[config.mk]
export PLATFORM = asap7
export DESIGN_NAME = result_writer_bram_flat
export DESIGN_NICKNAME = d
export VERILOG_FILES = /design/src/rtl/result_writer_bram_if.sv /design/src/rtl/result_writer_bram.sv /design/src/flat_wrapper.sv
export SDC_FILE = /design/constraint.sdc
export NUM_CORES = 1
export LEC_CHECK = 0
export BUFFER_PORTS_ARGS = -buffer_cell BUFx4_ASAP7_75t_R
export CAP_MARGIN = 5
export CORE_ASPECT_RATIO = 0.7
export CORE_UTILIZATION = 60
export CORNER = WC
export CTS_BUF_LIST = BUFx8_ASAP7_75t_R
export DETAILED_ROUTE_END_ITERATION = 6
export PLACE_DENSITY_LB_ADDON = 0.25
export SLEW_MARGIN = 0
export SYNTH_ARGS = -nofsm -noshare
export SYNTH_HDL_FRONTEND = slang
export SYNTH_SLANG_ARGS = --single-unit
[constraint.sdc]
# times in ps, capacitances in fF
create_clock -name clk -period 3550 [get_ports clk]
set_clock_uncertainty 15 [all_clocks]
set_input_delay 177.5 -clock clk [delete_from_list [all_inputs] [get_ports clk]]
set_output_delay 177.5 -clock clk [all_outputs]
set_load 5 [all_outputs]
[src/rtl/result_writer_bram_if.sv]
// Bundle for result_writer_bram: the start/status signals, the vector handshake and the BRAM port.
// Valid/ready: a vector transfers on a rising edge where i_valid && o_ready; the source holds i_result while i_valid is up.
interface result_writer_bram_if #(
  parameter int CNT_BIT  = 31,
  parameter int DWIDTH   = 32,
  parameter int AWIDTH   = 12,
  parameter int NUM_LANE = 8
);
  logic                       i_run;
  logic [CNT_BIT-1:0]         i_num_cnt;
  logic [AWIDTH-1:0]          i_base_addr;
  logic                       i_valid;
  logic [NUM_LANE*DWIDTH-1:0] i_result;
  logic                       o_ready;
  logic                       o_idle;
  logic                       o_write;
  logic                       o_done;
  logic [AWIDTH-1:0]          addr_b;
  logic                       ce_b;
  logic                       we_b;
  logic [DWIDTH-1:0]          d_b;
  logic [DWIDTH-1:0]          q_b;

  modport master (
    output i_run, i_num_cnt, i_base_addr, i_valid, i_result, q_b,
    input  o_ready, o_idle, o_write, o_done, addr_b, ce_b, we_b, d_b
  );

  modport slave (
    input  i_run, i_num_cnt, i_base_addr, i_valid, i_result, q_b,
    output o_ready, o_idle, o_write, o_done, addr_b, ce_b, we_b, d_b
  );
endinterface

[src/rtl/result_writer_bram.sv]
// Buffers one NUM_LANE-word result vector and writes its lanes to a single-port BRAM, one word per cycle.
// Optional macro RESULT_WRITER_RELU_EN: zero every negative lane on its way to the BRAM.
module result_writer_bram #(
  parameter int CNT_BIT  = 31,
  parameter int DWIDTH   = 32,
  parameter int AWIDTH   = 12,
  parameter int NUM_LANE = 8
) (
  input  logic               clk,
  input  logic               reset,
  result_writer_bram_if.slave bus,
  output logic [1:0]         dbg_state
);
  localparam int LANE_BIT = (NUM_LANE > 1) ? $clog2(NUM_LANE) : 1;
  localparam logic [LANE_BIT-1:0] LANE_LAST = LANE_BIT'(NUM_LANE - 1);
  localparam logic [CNT_BIT-1:0]  CNT_ONE   = CNT_BIT'(1);
  localparam logic [AWIDTH-1:0]   ADDR_ONE  = AWIDTH'(1);

  typedef enum logic [1:0] {
    S_IDLE  = 2'd0,
    S_FILL  = 2'd1,
    S_WRITE = 2'd2,
    S_DONE  = 2'd3
  } state_t;

  state_t              state, state_nx;
  logic [CNT_BIT-1:0]  num_cnt;
  logic [CNT_BIT-1:0]  vec_cnt;
  logic [LANE_BIT-1:0] lane_cnt;
  logic [AWIDTH-1:0]   wr_addr;
  logic [DWIDTH-1:0]   buf_q [NUM_LANE];
  logic [DWIDTH-1:0]   lane_raw;
  logic [DWIDTH-1:0]   lane_out;
  logic                last_lane;
  logic                last_vec;
  logic                unused_q;

  assign unused_q  = ^bus.q_b;
  assign dbg_state = state;
  assign last_lane = (lane_cnt == LANE_LAST);
  assign last_vec  = (vec_cnt == num_cnt - CNT_ONE);

  always_ff @(posedge clk or posedge reset) begin
    if (reset) state <= S_IDLE;
    else       state <= state_nx;
  end

  always_comb begin
    state_nx = state;
    case (state)
      S_IDLE:  if (bus.i_run) state_nx = (bus.i_num_cnt != '0) ? S_FILL : S_DONE;
      S_FILL:  if (bus.i_valid) state_nx = S_WRITE;
      S_WRITE: if (last_lane) state_nx = last_vec ? S_DONE : S_FILL;
      S_DONE:  state_nx = S_IDLE;
      default: state_nx = S_IDLE;
    endcase
  end

  // wr_addr walks base + vec*NUM_LANE + lane incrementally; AWIDTH overflow gives the modulo wrap.
  always_ff @(posedge clk or posedge reset) begin
    if (reset) begin
      num_cnt  <= '0;
      vec_cnt  <= '0;
      lane_cnt <= '0;
      wr_addr  <= '0;
      for (int k = 0; k < NUM_LANE; k++) buf_q[k] <= '0;
    end else begin
      case (state)
        S_IDLE: begin
          if (bus.i_run) begin
            num_cnt  <= bus.i_num_cnt;
            wr_addr  <= bus.i_base_addr;
            vec_cnt  <= '0;
            lane_cnt <= '0;
          end
        end
        S_FILL: begin
          if (bus.i_valid) begin
            for (int k = 0; k < NUM_LANE; k++) buf_q[k] <= bus.i_result[k*DWIDTH +: DWIDTH];
          end
        end
        S_WRITE: begin
          wr_addr <= wr_addr + ADDR_ONE;
          if (last_lane) begin
            lane_cnt <= '0;
            vec_cnt  <= vec_cnt + CNT_ONE;
          end else begin
            lane_cnt <= lane_cnt + 1'b1;
          end
        end
        S_DONE:  num_cnt <= '0;
        default: ;
      endcase
    end
  end

  always_comb begin
    lane_raw = buf_q[lane_cnt];
`ifdef RESULT_WRITER_RELU_EN
    lane_out = lane_raw[DWIDTH-1] ? '0 : lane_raw;
`else
    lane_out = lane_raw;
`endif
  end

  always_comb begin
    bus.o_idle  = (state == S_IDLE);
    bus.o_ready = (state == S_FILL);
    bus.o_write = (state == S_WRITE);
    bus.o_done  = (state == S_DONE);
    bus.ce_b    = (state == S_WRITE);
    bus.we_b    = (state == S_WRITE);
    bus.addr_b  = '0;
    bus.d_b     = '0;
    if (state == S_WRITE) begin
      bus.addr_b = wr_addr;
      bus.d_b    = lane_out;
    end
  end
endmodule

[src/flat_wrapper.sv]
// flat-port wrapper written by rule: the top's interface ports become plain ports
module result_writer_bram_flat 
#(
  parameter int CNT_BIT  = 31,
  parameter int DWIDTH   = 32,
  parameter int AWIDTH   = 12,
  parameter int NUM_LANE = 8
)
  (clk, reset, dbg_state, bus_i_run, bus_i_num_cnt, bus_i_base_addr, bus_i_valid, bus_i_result, bus_q_b, bus_o_ready, bus_o_idle, bus_o_write, bus_o_done, bus_addr_b, bus_ce_b, bus_we_b, bus_d_b);
  result_writer_bram_if #(.CNT_BIT(CNT_BIT), .DWIDTH(DWIDTH), .AWIDTH(AWIDTH), .NUM_LANE(NUM_LANE)) bus_i ();
  input  logic clk;
  input  logic reset;
  output logic [1:0] dbg_state;
  input wire logic [$bits(bus_i.i_run)-1:0] bus_i_run;
  input wire logic [$bits(bus_i.i_num_cnt)-1:0] bus_i_num_cnt;
  input wire logic [$bits(bus_i.i_base_addr)-1:0] bus_i_base_addr;
  input wire logic [$bits(bus_i.i_valid)-1:0] bus_i_valid;
  input wire logic [$bits(bus_i.i_result)-1:0] bus_i_result;
  input wire logic [$bits(bus_i.q_b)-1:0] bus_q_b;
  output wire logic [$bits(bus_i.o_ready)-1:0] bus_o_ready;
  output wire logic [$bits(bus_i.o_idle)-1:0] bus_o_idle;
  output wire logic [$bits(bus_i.o_write)-1:0] bus_o_write;
  output wire logic [$bits(bus_i.o_done)-1:0] bus_o_done;
  output wire logic [$bits(bus_i.addr_b)-1:0] bus_addr_b;
  output wire logic [$bits(bus_i.ce_b)-1:0] bus_ce_b;
  output wire logic [$bits(bus_i.we_b)-1:0] bus_we_b;
  output wire logic [$bits(bus_i.d_b)-1:0] bus_d_b;
  assign bus_i.i_run = bus_i_run;
  assign bus_i.i_num_cnt = bus_i_num_cnt;
  assign bus_i.i_base_addr = bus_i_base_addr;
  assign bus_i.i_valid = bus_i_valid;
  assign bus_i.i_result = bus_i_result;
  assign bus_i.q_b = bus_q_b;
  assign bus_o_ready = bus_i.o_ready;
  assign bus_o_idle = bus_i.o_idle;
  assign bus_o_write = bus_i.o_write;
  assign bus_o_done = bus_i.o_done;
  assign bus_addr_b = bus_i.addr_b;
  assign bus_ce_b = bus_i.ce_b;
  assign bus_we_b = bus_i.we_b;
  assign bus_d_b = bus_i.d_b;
  result_writer_bram #(.CNT_BIT(CNT_BIT), .DWIDTH(DWIDTH), .AWIDTH(AWIDTH), .NUM_LANE(NUM_LANE)) u_core (.clk(clk), .reset(reset), .bus(bus_i), .dbg_state(dbg_state));
endmodule
==> impl_metrics.env <==
export IMPL_hold_viol=0
export IMPL_switching_power_uw=168.1
export IMPL_final_util=0.7391
export IMPL_synth_most_common_cell="NAND2x1"
export IMPL_design_area_um2=328.5
export IMPL_drt_vias_per_instance=7.522
export IMPL_port_buffers=354
export IMPL_preCtsSetupSlack_ps=2657
export IMPL_cts_setup_buffers=0
export IMPL_synthArstFlopShare=1.000
export IMPL_p_clk_frac=0.149
export IMPL_drt_first_pass_iters=4
export IMPL_hp_class="flip-flop to flip-flop"
export IMPL_io_pins=387
export IMPL_critPathLaunchType="flip-flop"
export IMPL_p_per_area_nw_per_um2=1453
export IMPL_die_x_um=27.39
export IMPL_drive_gt1_frac=0.3617
export IMPL_postCtsHoldBufs=0
export IMPL_seq_area_frac_synth=0.4690
export IMPL_vias=20590
export IMPL_required_ps=3358
export IMPL_synth_top_cell_by_area="DFFASRHQNx1"
export IMPL_die_area_um2=541.6
export IMPL_syn2layout_area_growth_pct=21.31
export IMPL_ys_warn_count=1
export IMPL_gp_congestion=0.5952
export IMPL_peakVddDrop_mv=0.7780
export IMPL_cts_root_buf="BUFx8"
export IMPL_worstSetupEndpointType="output pin"
export IMPL_crit_path_top_delay_cell="DFFASRHQNx1"
export IMPL_crit_family="buffers and inverters"
export IMPL_grt_max_degree=106
export IMPL_clock_latency_ps=120
export IMPL_cts_buffer_depth=3
export IMPL_rsz0062_at_grt="false"
export IMPL_worst_ep_arrival_time_ps=849
export IMPL_grt_use_total=0.1449
export IMPL_insertedDiodeCount=0
export IMPL_max_freq_mhz=960.1
export IMPL_routed_wl_um=6574
export IMPL_ctsHtreeMaxLevel=2
export IMPL_dpl_cell_area_um2=318.3
export IMPL_crit_type="flip-flop to output pin"
export IMPL_setup_violations=0
export IMPL_grt_pass1_wl_um=10080
export IMPL_cts_repair_resize_count=0
export IMPL_cts_sinks=335
export IMPL_worst_pin_slew_ps=351.1
export IMPL_power_leakage_nw=3196
export IMPL_critPathBufInv=4
export IMPL_maxSlewViolCount=67
export IMPL_drc=0
export IMPL_p_int_uw=305.9
export IMPL_post_drt_wl_per_cell_um=2.402
export IMPL_min_period_over_period=0.2934
export IMPL_postLayoutSetupSlackWorst_ps=2508
export IMPL_cp_cell_sequence="INVx1, BUFx2, NAND2x1, INVx2, AND3x1, BUFx4"
export IMPL_row_count=65
export IMPL_num_nets_final=2877
export IMPL_tns_ps=0
export IMPL_p_sw_frac=0.3523
export IMPL_ant_nets=0
export IMPL_violations="slew limit"
export IMPL_grt_pass1_vias=18820
export IMPL_seqPwrFrac=0.374
export IMPL_syn_inst=1931
export IMPL_clk_pin_slew_ps=24
export IMPL_synth_ff_type="DFFASRHQNx1"
export IMPL_slew_headroom=-0.09723
export IMPL_start_util=0.6092
export IMPL_dp_hpwl_um=4713
export IMPL_drt_iter0_drc=607
export IMPL_fp_coreArea_um2=444.5
export IMPL_cap_violations=0
export IMPL_p_comb_frac=0.477
export IMPL_critPathMaxStageDelay_ps=174
export IMPL_synth_seq_cells=335
export IMPL_fin_crit_ps=1042
export IMPL_synth_distinct_cells=33
export IMPL_netlist_area_um2=270.8
export IMPL_dieHeight_um=19.77
export IMPL_cts_tree="built"
export IMPL_status="finished, violations left"
export IMPL_overflow=0
export IMPL_synthTopCellsByArea="DFFASRHQNx1 47%, NAND2x1 13%, OA21x2 10%"
export IMPL_worst_path_max_fanout=39
export IMPL_avgSynthCellArea_um2=0.1402
export IMPL_synth_top_area_frac=0.4690
export IMPL_numCtsBuffers=40
export IMPL_synth_cells_most_frequent="413 x NAND2x1, 335 x DFFASRHQNx1, 276 x OA21x2"
[worst paths after layout]
| path | startpoint | endpoint | slack [ps] | cells after the start |
|---|---|---|---|---|
| max | u_core.dbg_state[1] | bus_d_b[7] | 2508 | 6 |
| min | u_core.wr_addr[1] | u_core.wr_addr[1] | 78 | 1 |
| max reg2reg | u_core.dbg_state[1] | u_core.buf_q[107] | 2599 | 6 |
| min reg2reg | u_core.wr_addr[1] | u_core.wr_addr[1] | 78 | 1 |
| max in group asynchronous | reset | u_core.buf_q[196] | 3069 | 4 |
| min in group asynchronous | reset | u_core.buf_q[221] | 102 | 2 |
[power groups by stage]
stage | Clock, mW | Combinational (mW) | Sequential, mW
2_1_floorplan | 0 | 0.193 | 0.176
3_3_place_gp | 0 | 0.222 | 0.178
3_5_place_dp | 0 | 0.225 | 0.180
4_1_cts | 0.0713 | 0.226 | 0.178
5_1_grt | 0.0745 | 0.237 | 0.181
6_report | 0.0711 | 0.228 | 0.178
[per-layer routing]
metal,vias to the layer above,wire length [um],GRT usage,share of wire
M5,2,413,0.05293,0.063
M1,7374,-,-,-
M4,339,1184,0.05727,0.18
M2,11000,2092,0.3527,0.32
M6,0,3,0,0.00046
M3,1873,2879,0.2586,0.44
M7,-,0,0,0
[registers in the layout (all words and copies together), names as in the netlist]
name,flops
u_core.buf_q,256
u_core.dbg_state,2
u_core.lane_cnt,3
u_core.num_cnt,31
u_core.vec_cnt,31
u_core.wr_addr,12
[metrics by stage]
| step | instances | hold WS (ps) | power, mW |
|---|---|---|---|
| after floorplan | 2265 | 71.12 | 0.3695 |
| after global placement | 2663 | 75.24 | 0.4002 |
| after detailed placement | 2663 | 76.44 | 0.4041 |
| after CTS | 2737 | 77.82 | 0.4753 |
| after global routing | 2737 | 76.59 | 0.4927 |
| final | 2737 | 78.29 | 0.4773 |
[cell usage in the layout (no fill, tap or decap), types with 7 or more instances in the layout]
| cell | n |
|---|---|
| AND2x2 | 20 |
| AND3x1 | 99 |
| AND4x1 | 14 |
| AND5x1 | 8 |
| AO21x1 | 48 |
| AO32x1 | 7 |
| AOI21x1 | 9 |
| BUFx4 | 354 |
| BUFx5 | 8 |
| BUFx8 | 52 |
| DFFASRHQNx1 | 335 |
| INVx1 | 205 |
| NAND2x1 | 413 |
| NOR2x1 | 15 |
| OA211x2 | 131 |
| OA21x2 | 276 |
| OAI21x1 | 11 |
| OR2x2 | 15 |
| OR3x1 | 89 |
| OR4x1 | 20 |
| OR5x1 | 13 |
| TIEHIx1 | 335 |
| XNOR2x2 | 33 |
| XOR2x2 | 12 |
[cells by family after synthesis]
kind of cell,share of synthesized area
compound gates,0.1992
xor+xnor,0.02665
buf+inv,0.06962
other cells,0.0001615
flops,0.4690
simple gates,0.2349
fa+ha+maj,0.0004846
[layout make-up]
cell class                 instances  area, um^2
tap                              163       4.753
sequential                       335       127.0
clock inverter                    22       1.079
inverter                         193       8.544
multi-input combinational       1260       124.9
timing repair buffer             377       38.46
tie                              335       14.65
clock buffer                      52       9.098
fill                            2273       116.0
Power figures use the tool's default switching activity.
